--- src/rtl/instr_encoder_pkg.sv ---
// rtl/instr_encoder_pkg.sv - shared opcodes, class codes and loader state enum
package instr_encoder_pkg;

    localparam logic [6:0] OPC_R    = 7'b0110011;
    localparam logic [6:0] OPC_I    = 7'b0010011;
    localparam logic [6:0] OPC_S    = 7'b0100011;
    localparam logic [6:0] OPC_B    = 7'b1100011;
    localparam logic [6:0] OPC_LOAD = 7'b0000011;

    localparam logic [2:0] CLS_R    = 3'd0;
    localparam logic [2:0] CLS_I    = 3'd1;
    localparam logic [2:0] CLS_S    = 3'd2;
    localparam logic [2:0] CLS_B    = 3'd3;
    localparam logic [2:0] CLS_LOAD = 3'd4;

    typedef enum logic [1:0] {
        ST_IDLE  = 2'd0,
        ST_WRITE = 2'd1,
        ST_DONE  = 2'd2
    } state_e;

    // Codes above LOAD have no encoding and are rejected by the loader.
    function automatic logic class_legal(input logic [2:0] cls);
        return cls <= CLS_LOAD;
    endfunction

endpackage

--- src/rtl/instr_encoder_pack.sv ---
// rtl/instr_encoder_pack.sv - combinational field-to-RV32I word encoder
module instr_pack
    import instr_encoder_pkg::*;
(
    input  logic [2:0]  cls,
    input  logic [2:0]  funct3,
    input  logic        alt,
    input  logic [4:0]  rd,
    input  logic [4:0]  rs1,
    input  logic [4:0]  rs2,
    input  logic [11:0] imm,
    output logic [31:0] word
);

    // Place fields per instruction class; unused fields and illegal classes give zero.
    always_comb begin
        word = '0;
        case (cls)
            CLS_R:    word = {1'b0, alt, 5'b00000, rs2, rs1, funct3, rd, OPC_R};
            CLS_I: begin
                // Shifts carry shamt in imm[4:0] and use instr[30] as the arithmetic select.
                if (funct3 == 3'b001 || funct3 == 3'b101) begin
                    word = {1'b0, alt, 5'b00000, imm[4:0], rs1, funct3, rd, OPC_I};
                end else begin
                    word = {imm, rs1, funct3, rd, OPC_I};
                end
            end
            CLS_LOAD: word = {imm, rs1, funct3, rd, OPC_LOAD};
            CLS_S:    word = {imm[11:5], rs2, rs1, funct3, imm[4:0], OPC_S};
            // imm holds byte offset[12:1], so imm[11] is offset bit 12 and imm[10] is bit 11.
            CLS_B:    word = {imm[11], imm[9:4], rs2, rs1, funct3, imm[3:0], imm[10], OPC_B};
            default:  word = '0;
        endcase
    end

endmodule

--- src/rtl/instr_encoder.sv ---
// rtl/instr_encoder.sv - program loader: encodes requests and writes them to instruction memory
module instr_encoder
    import instr_encoder_pkg::*;
#(
    parameter int                ADDR_W    = 8,
    parameter logic [ADDR_W-1:0] BASE_ADDR = '0
) (
    input  logic              clk,
    input  logic              reset,
    input  logic              restart,
    input  logic              req_valid,
    output logic              req_ready,
    input  logic [2:0]        req_class,
    input  logic [2:0]        req_funct3,
    input  logic              req_alt,
    input  logic [4:0]        req_rd,
    input  logic [4:0]        req_rs1,
    input  logic [4:0]        req_rs2,
    input  logic [11:0]       req_imm,
    input  logic              req_last,
    output logic              mem_we,
    output logic [ADDR_W-1:0] mem_addr,
    output logic [31:0]       mem_wdata,
    input  logic              mem_ack,
    output logic [ADDR_W:0]   count,
    output logic              done,
    output logic              err
);

    localparam logic [ADDR_W-1:0] ADDR_ONE  = {{(ADDR_W-1){1'b0}}, 1'b1};
    localparam logic [ADDR_W:0]   COUNT_ONE = {{ADDR_W{1'b0}}, 1'b1};
    localparam logic [ADDR_W:0]   COUNT_MAX = {1'b1, {ADDR_W{1'b0}}};

    state_e            state_q, state_d;
    logic [ADDR_W-1:0] addr_q, addr_d;
    logic [31:0]       wdata_q, wdata_d;
    logic [ADDR_W:0]   count_q, count_d;
    logic              last_q, last_d;
    logic              err_q, err_d;
    logic [31:0]       packed_word;

    instr_pack u_pack (
        .cls    (req_class),
        .funct3 (req_funct3),
        .alt    (req_alt),
        .rd     (req_rd),
        .rs1    (req_rs1),
        .rs2    (req_rs2),
        .imm    (req_imm),
        .word   (packed_word)
    );

    // Next-state logic for the accept / write / done sequence.
    always_comb begin
        state_d = state_q;
        addr_d  = addr_q;
        wdata_d = wdata_q;
        count_d = count_q;
        last_d  = last_q;
        err_d   = err_q;
        case (state_q)
            ST_IDLE: begin
                if (req_valid) begin
                    if (class_legal(req_class)) begin
                        wdata_d = packed_word;
                        last_d  = req_last;
                        state_d = ST_WRITE;
                    end else begin
                        // Illegal request is consumed but never reaches memory.
                        err_d = 1'b1;
                        if (req_last) begin
                            state_d = ST_DONE;
                        end
                    end
                end
            end
            ST_WRITE: begin
                if (mem_ack) begin
                    addr_d = addr_q + ADDR_ONE;
                    if (count_q != COUNT_MAX) begin
                        count_d = count_q + COUNT_ONE;
                    end
                    state_d = last_q ? ST_DONE : ST_IDLE;
                end
            end
            ST_DONE: begin
                if (restart) begin
                    addr_d  = BASE_ADDR;
                    count_d = '0;
                    state_d = ST_IDLE;
                end
            end
            default: state_d = ST_IDLE;
        endcase
    end

    // State registers with synchronous active-low reset; a pending write is simply dropped.
    always_ff @(posedge clk) begin
        if (!reset) begin
            state_q <= ST_IDLE;
            addr_q  <= BASE_ADDR;
            wdata_q <= '0;
            count_q <= '0;
            last_q  <= 1'b0;
            err_q   <= 1'b0;
        end else begin
            state_q <= state_d;
            addr_q  <= addr_d;
            wdata_q <= wdata_d;
            count_q <= count_d;
            last_q  <= last_d;
            err_q   <= err_d;
        end
    end

    assign req_ready = (state_q == ST_IDLE);
    assign mem_we    = (state_q == ST_WRITE);
    assign done      = (state_q == ST_DONE);
    assign mem_addr  = addr_q;
    assign mem_wdata = wdata_q;
    assign count     = count_q;
    assign err       = err_q;

endmodule

--- config.mk ---
export PLATFORM = asap7
export DESIGN_NAME = instr_encoder
export DESIGN_NICKNAME = d
export VERILOG_FILES = /design/src/rtl/instr_encoder_pkg.sv /design/src/rtl/instr_encoder_pack.sv /design/src/rtl/instr_encoder.sv
export SDC_FILE = /design/constraint.sdc
export NUM_CORES = 1
export LEC_CHECK = 0
export BUFFER_PORTS_ARGS = -buffer_cell BUFx2_ASAP7_75t_R
export CORE_MARGIN = 1
export CORE_UTILIZATION = 30
export CORNER = BC
export CTS_CLUSTER_SIZE = 28
export DETAILED_ROUTE_END_ITERATION = 10
export PLACE_DENSITY = 0.56
export SLEW_MARGIN = 30
export SYNTH_ARGS = -nofsm -noshare
export SYNTH_HDL_FRONTEND = slang
export SYNTH_SLANG_ARGS = --single-unit
export TNS_END_PERCENT = 10
--- constraint.sdc ---
# times in ps, capacitances in fF
create_clock -name clk -period 184 [get_ports clk]
set_clock_uncertainty 10 [all_clocks]
set_input_delay 9.2 -clock clk [delete_from_list [all_inputs] [get_ports clk]]
set_output_delay 9.2 -clock clk [all_outputs]
set_load 2 [all_outputs]
==> reports/qor.yml, run 1 <==
hpwl_um: 682.1
finalNetCount: 519
arrival_ps: 204
die_y_um: 13.12
m2_usage: 0.1386
fillers: 598
clkPwrFrac: 0.285
netlist_top_cells_area: "DFFHQNx1 (39%), OA211x2 (6.9%), INVx1 (6.4%)"
dp_worst_setup_slack_ps: -10.20
cts_buffers: 5
cts-root-buf: "BUFx4"
critPathLaunchType: "flop"
clk_pin_slew_worst_paths_ps: 22
ys.flop_type: "DFFHQNx1"
syn_avg_cell_area_um2: 0.1248
wl_um: 898
power.switching_mw: 0.2610
drv_cap: 0
worst-path-max-fanout: 11
clockBufferDepth: 2
m4_usage: 0.03141
instances_no_fill: 560
pwr-share-comb: 0.263
p_leak_nw: 33.89
yosys_warnings: 1
drc: 0
max_slew.worst_pin.slew_ps: 60.15
fmax_ghz: 5.533
fin_crit_ps: 180.7
multi_input_area_um2: 18.08
detail_route.first_pass.iterations: 3
fp.dieW_um: 13.12
async_flop_share: 0
swShare: 0.2623
max_slew_margin: 0.8120
grt_pass1_wl_um: 1456
end_kind: "flop"
setup_viol: 0
hp-class: "primary input to flop"
rows: 40
slew_viol_final: 0
synth_cells: 297
gr-total-overflow: 0
status: "completed"
grt.busiest_layer: "M2"
period_share: 0.9822
cts_tree: "built"
powerDensity_nw_per_um2: 18590
antenna_cells: 0
fin_ws_ps: 3.273
critPathKind: "flop to flop"
drtIter0Drc: 89
initial_core_util: 0.3101
ys_ff_latch: 50
gp_congestion: 0.5067
place.port_buffers: 90
via_count: 3313
grt_max_degree: 23
register_area_um2: 14.58
clk_latency_ps: 43
grt_pass1_vias: 3214
netlist_area_um2: 37.08
areaGrowthSynthToFinish_pct: 44.36
setup_tns_ps: 0
htree_levels: 2
track_usage: 0.06301
netlist.area_leader.share: 0.3932
synth_seq_area_share: 0.3932
intPower_mw: 0.7341
rsz0062_at_grt: "yes"
ir_drop_mv: 7.495
p_seq_frac: 0.452
finalHoldViolCount: 0
dp_cells: 475
die-area_um2: 172.1
io_pins: 93
yosysUniqueCellTypes: 36
vias_per_cell: 5.916
power_mw: 0.9952
clock-sinks: 50
wl_per_cell_um: 1.604
drive_gt1_frac: 0.5708
yosys.area.top_type: "DFFHQNx1"
core_area_um2: 119.6
grt_use_m3: 0.1213
critical_path_required_ps: 208
finish.utilization: 0.4477
ant_nets: 0
==> kinds of logic (layout without fill, tap and decap cells) <==
group / Yosys count / after routing / synth area share
other: 1 / 2 / 0.001180
AO/OA/AOI/OAI: 101 / 101 / 0.3091
flip-flops: 50 / 50 / 0.3932
XOR/XNOR: 5 / 5 / 0.02281
AND/OR/NAND/NOR: 63 / 63 / 0.1545
buffers and inverters: 77 / 259 / 0.1192
==> layout by cell type (no fill, tap or decap), types with 2 or more instances in the layout <==
cell,n
OA21x2,22
AND4x1,2
AND3x1,15
AND2x2,13
OR3x2,2
OR3x1,9
DFFHQNx1,50
OAI21x1,9
AO32x1,4
BUFx3,27
NAND2x1,9
OA211x2,22
OR4x1,3
BUFx4,5
AOI21x1,4
INVx3,2
XNOR2x1,3
AND3x2,2
AO22x1,5
AO21x2,2
BUFx2,166
BUFx6f,3
AO21x1,20
NOR2x1,4
AO221x1,10
AO211x2,2
INVx1,54
TIELOx1,2
==> cell usage after synthesis, types with 3 or more instances <==
cell,instances
AO21x1,21
NOR2x1,4
BUFx2,12
INVx1,54
AO221x1,10
AO22x1,5
OA211x2,22
XNOR2x1,3
DFFHQNx1,50
OA21x2,22
OR3x1,10
AND2x2,13
AOI21x1,4
OAI21x1,9
BUFx6f,3
AND3x1,16
NAND2x1,9
BUFx3,4
OR4x1,3
AO32x1,4
==> critical path, stage by stage (launching register included) <==
cell      delay, ps
DFFHQNx1         41
BUFx3            18
INVx4             5
OR3x1            22
BUFx6f           17
AO21x2           24
OR3x1            24
AOI21x1           9
==> power by group through the flow <==
stage | registers [mW] | logic (mW) | clock network [mW]
final | 0.449 | 0.262 | 0.284
after global routing | 0.451 | 0.275 | 0.300
after CTS | 0.450 | 0.262 | 0.289
after detailed placement | 0.466 | 0.222 | 0
after global placement | 0.466 | 0.221 | 0
after floorplan | 0.465 | 0.152 | 0
==> per-layer routing <==
| metal | vias to the layer above | wire, µm | part of all wire |
|---|---|---|---|
| M7 | - | 0 | 0 |
| M6 | 0 | 0 | 0 |
| M5 | 0 | 26 | 0.029 |
| M4 | 42 | 95 | 0.11 |
| M3 | 190 | 414 | 0.46 |
| M2 | 1707 | 361 | 0.40 |
| M1 | 1374 | - | - |
==> layout make-up <==
type,instances,share of cell area
Clock buffer,7,0.01907
Clock inverter,1,0.001362
Inverter,56,0.04713
Multi-Input combinational cell,169,0.3378
Sequential cell,50,0.2724
Tap cell,80,0.04358
Tie cell,2,0.001634
Timing Repair Buffer,195,0.2770
==> metrics by stage <==
step                hold slack, ps  cell area [µm²]
floorplan                    10.28            37.12
global placement             21.69            46.74
detailed placement           21.76            46.74
CTS                          1.388            53.51
global route                 1.544            53.52
finish                       2.332            53.52
==> sequential cells by signal (all words and copies together) (netlist names) <==
register	cells
err	1
mem_addr	8
mem_wdata	29
last_q	1
count	9
state_q	2
==> what timing repair did <==
item                                   in CTS  in global routing
pin swaps                                   0                  0
setup buffers                               2                  0
resized for setup                           2                  1
setup endpoints to repair                   9                  5
hold buffers                               75                  0
endpoints found under the hold margin      34                  0
==> path summary, 6_finish.rpt <==
path                    from           to  slack [ps]  cells after the start
setup reg to reg  state_q[1]  mem_addr[5]           3                      7
hold reg to reg     count[3]     count[3]          35                      1
hold / removal         reset  mem_addr[0]           2                      3
setup / recovery  state_q[1]  mem_addr[5]           3                      7
Power figures use the tool's default switching activity.
==> inputs of run 2 (changes only) <==
--- a/config.mk
+++ b/config.mk
@@ -5,13 +5,14 @@
 export SDC_FILE = /design/constraint.sdc
 export NUM_CORES = 1
 export LEC_CHECK = 0
+export ABC_AREA = 1
 export BUFFER_PORTS_ARGS = -buffer_cell BUFx2_ASAP7_75t_R
 export CORE_MARGIN = 1
 export CORE_UTILIZATION = 30
 export CORNER = BC
 export CTS_CLUSTER_SIZE = 28
 export DETAILED_ROUTE_END_ITERATION = 10
-export PLACE_DENSITY = 0.56
+export PLACE_DENSITY = 0.53
 export SLEW_MARGIN = 30
 export SYNTH_ARGS = -nofsm -noshare
 export SYNTH_HDL_FRONTEND = slang
==> constraint.sdc (replaced) <==
# times in ps, capacitances in fF
create_clock -name clk -period 190 [get_ports clk]
set_clock_uncertainty 10 [all_clocks]
set_input_delay 9.5 -clock clk [delete_from_list [all_inputs] [get_ports clk]]
set_output_delay 9.5 -clock clk [all_outputs]
set_load 2 [all_outputs]
==> run 2 against run 1 <==
Global-route usage is 0.46 points higher. Critical path type unchanged. Clock power is 12% higher. Count of clock-buffer cells in the layout stayed put. First-iteration DRC count is 81% lower. Utilization is 0.17 points higher. Critical path depth stayed put.
==> reports/qor.yml, run 2 <==
drc: 0  # unchanged
critPathLaunchType: "flop"
rows: 43  # +7.5%
max_slew.worst_pin.slew_ps: 57.08  # -3.068 ps
rsz0062_at_grt: "yes"
cts-root-buf: "BUFx4"
instances_no_fill: 652  # +16%
place.port_buffers: 90  # unchanged
critical_path_required_ps: 218  # +11 ps
drive_gt1_frac: 0.5495  # -0.02136
detail_route.first_pass.iterations: 2  # -1
ir_drop_mv: 5.185  # -31%
die-area_um2: 187.4  # +8.9%
hp-class: "primary input to flop"
slew_viol_final: 0  # unchanged
fin_crit_ps: 187.4  # +6.676 ps
power_mw: 1.138  # +14%
arrival_ps: 216  # +11 ps
initial_core_util: 0.3028  # -0.007366
clkPwrFrac: 0.281  # -0.004
netlist_area_um2: 41.00  # +11%
worst-path-max-fanout: 20  # +9
ys.flop_type: "DFFHQNx1"
drtIter0Drc: 17  # -81%
setup_viol: 0  # unchanged
synth_cells: 346  # +16%
cts_tree: "built"
place_area_um2: 51.00  # +9.1%
grt_pass1_wl_um: 1655  # +14%
finish.utilization: 0.4494  # +0.001714
critPathKind: "flop to flop"
clk_pin_slew_worst_paths_ps: 24  # +2 ps
via_count: 3615  # +9.1%
p_seq_frac: 0.401  # -0.051
async_flop_share: 0  # unchanged
powerDensity_nw_per_um2: 18700  # +0.58%
htree_levels: 2  # unchanged
end_kind: "flop"
die_y_um: 13.69  # +4.4%
synth_simple_gate_area_share: 0.2191  # +0.06452
period_share: 0.9863  # +0.004119
yosys_warnings: 1  # unchanged
cpLargestDelayFamily: "flip-flops"
hpwl_um: 739.5  # +8.4%
max_slew_margin: 0.8216  # +0.009588
ys_ff_latch: 50  # unchanged
grt_max_degree: 24  # +4.3%
netlist_top_cells_area: "DFFHQNx1 (36%), OA21x2 (11%), AOI21x1 (7.7%)"
gp_congestion: 0.5259  # +3.8%
synth_comb_area_leader: "compound AO/OA/AOI/OAI gates"
core_area_um2: 135.4  # +13%
vias_per_cell: 5.544  # -6.3%
fp.dieW_um: 13.69  # +4.4%
setup_tns_ps: 0  # unchanged
synth_most_common_cell: "INVx1"
swShare: 0.2966  # +0.03431
yosysUniqueCellTypes: 31  # -14%
synth_compound_area_frac: 0.3094  # about the same
synth-xor-area-share: 0.003912  # -0.01890
clk_latency_ps: 45  # +3 ps
netlist.area_leader.share: 0.3556  # -0.03762
ant_nets: 0  # unchanged
clockBufferDepth: 2  # unchanged
layout_commonest_cell: "BUFx2"
grt_pass1_vias: 3602  # +12%
clock-sinks: 50  # unchanged
fmax_ghz: 5.336  # -3.6%
wl_um: 1006  # +12%
dp_cells: 531  # +12%
status: "completed"
slowest_stage: "DFFHQNx2"
synth_commonest_cells: "INVx1 (67), DFFHQNx1 (50), OA21x2 (45)"
crit_path_cell_trace: "AND2x4 > NAND2x2 > NOR2x2 > INVx5 > AO21x1 > OA21x2 > BUFx2"
power.switching_mw: 0.3375  # +29%
areaGrowthSynthToFinish_pct: 48.44
finalHoldViolCount: 0  # unchanged
finalNetCount: 605  # +17%
gr-total-overflow: 0  # unchanged
antenna_cells: 0  # unchanged
final_cell_area_um2: 60.86  # +14%
wl_per_cell_um: 1.543  # -3.8%
drv_cap: 0  # unchanged
largest_reg_flops: 29  # unchanged
yosys.area.top_type: "DFFHQNx1"
cp_slowest_stage_delay_ps: 57  # +16 ps
worst-path-buf-inv: 2  # -1
cts_buffers: 5  # unchanged
p_leak_nw: 38.11  # +12%
syn_avg_cell_area_um2: 0.1185  # -5.1%
io_pins: 93  # unchanged
mostFrequentLayoutCells: "BUFx2 (198), INVx1 (67), DFFHQNx1 (48), OA21x2 (45), NAND2x1 (30)"
track_usage: 0.06765  # +0.004640
intPower_mw: 0.8005  # +9.0%
synthAdderAreaFrac: 0  # unchanged
pwr-share-comb: 0.319  # +0.056
synth_seq_area_share: 0.3556  # -0.03762
run 2: path summary, 6_finish.rpt:
path / from / end / slack (ps) / depth (start not counted)
setup reg to reg: state_q[1] / mem_wdata[10] / 3 / 7
hold / removal: mem_ack / mem_addr[6] / 1 / 6
hold reg to reg: mem_addr[5] / mem_addr[5] / 27 / 1
setup / recovery: state_q[1] / mem_wdata[10] / 3 / 7
run 2: power groups by stage:
stage | combinational, mW | clock (mW) | sequential, mW
2_1_floorplan | 0.209 | 0 | 0.471
3_3_place_gp | 0.297 | 0 | 0.472
3_5_place_dp | 0.298 | 0 | 0.472
4_1_cts | 0.353 | 0.323 | 0.456
5_1_grt | 0.381 | 0.334 | 0.458
6_report | 0.363 | 0.319 | 0.456
run 2: kinds of logic after synthesis:
logic type,Yosys count
XOR/XNOR,1
flip-flops,50
buffers and inverters,86
AND/OR/NAND/NOR,89
AO/OA/AOI/OAI,119
other,1
run 2: cell type report:
type                            count  area [µm²]
Clock buffer                        7       1.181
Clock inverter                      1      0.1021
Multi-Input combinational cell    209       21.88
Tap cell                           86       2.508
Timing Repair Buffer              226       17.23
Inverter                           71       3.251
Tie cell                            2     0.08748
Sequential cell                    50       14.61
Fill cell                         737       74.56
run 2: timing repair:
item / in CTS / in global routing
setup buffers: 0 / 5
setup endpoints to repair: 0 / 15
hold endpoints to repair: 39 / 1
hold buffers: 107 / 1
resized for setup: 0 / 5
run 2: worst register-to-register path: stages (launching register included):
cell and delay (ps):
DFFHQNx2 57, AND2x4 24, NAND2x2 11, NOR2x2 14, INVx5 18, AO21x1 19, OA21x2 15, BUFx2 12
run 2: per-layer routing:
metal  routed length, µm  global-route usage  up-vias
M7                     0                   0        -
M6                     0                   0        0
M5                    36             0.02259        0
M4                    86             0.02768       45
M3                   478              0.1343      169
M2                   406              0.1456     1867
M1                     -                   -     1534
run 2: per-stage QoR:
stage | worst slack (ps) | hold WS [ps]
6_report | 2.597 | 1.050
3_5_place_dp | 0.4712 | 15.54
2_1_floorplan | 0.2437 | -0.2968
3_3_place_gp | 2.243 | 15.48
4_1_cts | 1.880 | 0.4800
5_1_grt | -2.732 | 0.4801
==> inputs of run 3 (changes only) <==
--- a/config.mk
+++ b/config.mk
@@ -12,7 +12,7 @@
 export CORNER = BC
 export CTS_CLUSTER_SIZE = 28
 export DETAILED_ROUTE_END_ITERATION = 10
-export PLACE_DENSITY = 0.53
+export PLACE_DENSITY = 0.6
 export SLEW_MARGIN = 30
 export SYNTH_ARGS = -nofsm -noshare
 export SYNTH_HDL_FRONTEND = slang
==> constraint.sdc (replaced) <==
# times in ps, capacitances in fF
create_clock -name clk -period 190 [get_ports clk]
set_clock_uncertainty 10 [all_clocks]
set_input_delay 38 -clock clk [delete_from_list [all_inputs] [get_ports clk]]
set_output_delay 38 -clock clk [all_outputs]
set_load 2 [all_outputs]
==> run 3 against run 2 <==
The flow now finishes with violations (setup timing). Sequential power hardly changed. Routed wire length is 8.8% lower. Critical path depth is 4 lower. Clock power is 21% lower. Power is 11% lower. Via count is 11% lower. Die area stayed put. Worst hold slack better by 2.5 ps. Worst setup slack worse by 6.9 ps. Combinational power is 14% lower. Global-route usage is 0.65 points lower. Fmax is 3.6% lower. Critical path type is now flop to output port. Critical endpoint is now req_ready.
==> reports/qor.yml, run 3 (same netlist as run 2, synthesis figures left out) <==
ir_drop_mv: 5.007  # -3.4%
critical_path_required_ps: 142  # -76 ps
p_leak_nw: 32.94  # -14%
reg2reg_slack_ps: 3  # about the same
fmax_ghz: 5.146  # -3.6%
fillers: 689  # -6.5%
register_area_um2: 14.61  # unchanged
mostFrequentLayoutCells: "BUFx2 (104), INVx1 (67), DFFHQNx1 (48), OA21x2 (45), NAND2x1 (31)"
finalNetCount: 511  # -16%
htree_levels: 2  # unchanged
critPathLaunchType: "flop"
final_cell_area_um2: 53.64  # -12%
clockBufferDepth: 2  # unchanged
die-area_um2: 187.4  # unchanged
layout_commonest_cell: "BUFx2"
wl_um: 917  # -8.8%
via_count: 3205  # -11%
rsz0062_at_grt: "yes"
instances_no_fill: 558  # -14%
reg2reg_depth: 8  # +1
cts_tree: "built"
cts-root-buf: "BUFx4"
io_pins: 93  # unchanged
place_area_um2: 51.03  # about the same
grt_max_degree: 24  # unchanged
clk_pin_slew_worst_paths_ps: 22  # -2 ps
wl_per_cell_um: 1.643  # +6.5%
vias_per_cell: 5.744  # +3.6%
grt_pass1_wl_um: 1466  # -11%
die_y_um: 13.69  # unchanged
arrival_ps: 146  # -69 ps
worstHoldEndpoint: "last_q"
cts_buffers: 5  # unchanged
largest_reg_flops: 29  # unchanged
max_slew.worst_pin.slew_ps: 54.06  # -3.024 ps
r2r_end: "mem_wdata[9]"
max_slew_margin: 0.8311  # +0.009450
clock-sinks: 50  # unchanged
violations: "setup timing"
ant_nets: 0  # unchanged
min-delay-start: "req_last"
fin_crit_ps: 194.3  # +6.913 ps
drc: 0  # unchanged
critPathKind: "flop to output port"
slowest_stage: "DFFHQNx2"
areaGrowthSynthToFinish_pct: 30.83
whs_path_depth: 2  # -4
drtIter0Drc: 31  # +14
hp-class: "primary input to flop"
powerDensity_nw_per_um2: 18960  # +1.4%
period_share: 1.023  # +0.03639
finalHoldViolCount: 0  # unchanged
place.port_buffers: 90  # unchanged
initial_core_util: 0.3028  # unchanged
dp_cells: 532  # +0.19%
fp.dieW_um: 13.69  # unchanged
worst-path-max-fanout: 4  # -80%
slew_viol_final: 0  # unchanged
whs_ps: 3.518  # +2.468 ps
r2r_start: "state_q[0]"
cp_slowest_stage_delay_ps: 50  # -7 ps
clk_latency_ps: 45  # about the same
gr-total-overflow: 0  # unchanged
drv_cap: 0  # unchanged
grt_pass1_vias: 3190  # -11%
end_kind: "output port"
setup_tns_ps: -8.020  # -8.020 ps
multi_input_area_um2: 21.88  # unchanged
drive_gt1_frac: 0.4597  # -0.08972
detail_route.first_pass.iterations: 3  # +1
track_usage: 0.06112  # -0.006538
status: "finished, violations left"
rows: 43  # unchanged
fin_ws_ps: -4.316  # -6.913 ps
crit_path_cell_trace: "BUFx6f > AND2x4 > BUFx3"
setup_viol: 2  # +2
hpwl_um: 733.3  # -0.84%
antenna_cells: 0  # unchanged
gp_congestion: 0.5223  # -0.68%
core_area_um2: 135.4  # unchanged
-- run 3: report_power, final --
group	internal [mW]	switching, mW	total (mW)
Clock	0.118	0.132	0.251
Combinational	0.149	0.162	0.311
Sequential	0.440	0.0159	0.456
-- run 3: worst max-delay path by stage --
stage | startpoint | endpoint | slack (ps) | depth (start not counted)
after floorplan | state_q[1] | count[6] | 0.2 | 8
after global placement | state_q[1] | count[6] | -0.07 | 8
after detailed placement | state_q[1] | count[6] | -2 | 8
after CTS | state_q[0] | req_ready | -6 | 3
after global routing | state_q[1] | mem_we | -9 | 3
final | state_q[0] | req_ready | -4 | 3
-- run 3: metal layers --
metal	global-route usage	up-vias	wire length [µm]	share of wire
M3	0.1149	168	418	0.46
M1	-	1346	-	-
M5	0.02607	0	40	0.044
M6	0	0	0	0
M2	0.1306	1649	376	0.41
M7	0	-	0	0
M4	0.02893	42	83	0.091
-- run 3: worst max-delay path: cells and delay by family (launching register included) --
kind | cells | cell delay (ps)
buf+inv | 2 | 33
flops | 1 | 50
simple gates | 1 | 17
-- run 3: final cells by class --
type,count,area share
clock buffers,8,0.01740
inverters,71,0.06007
multi-input cells,209,0.4080
flip-flops and latches,50,0.2724
well taps,86,0.04675
tie cells,2,0.001631
repair buffers,132,0.1938
-- run 3: metrics by stage --
stage | utilization | power (mW) | worst slack (ps)
final | 0.3961 | 1.017 | -4.316
after global routing | 0.3961 | 1.050 | -9.304
after CTS | 0.3941 | 1.022 | -5.675
after detailed placement | 0.3768 | 0.7683 | -2.367
after global placement | 0.3768 | 0.7671 | -0.06907
after floorplan | - | 0.6798 | 0.2437
-- run 3: timing repair --
action                                 CTS  global route
gates resized for setup                  3             3
setup buffers                            2             1
hold buffers                            16             0
pin swaps                                0             1
setup endpoints to repair                3            11
endpoints found under the hold margin   14             0
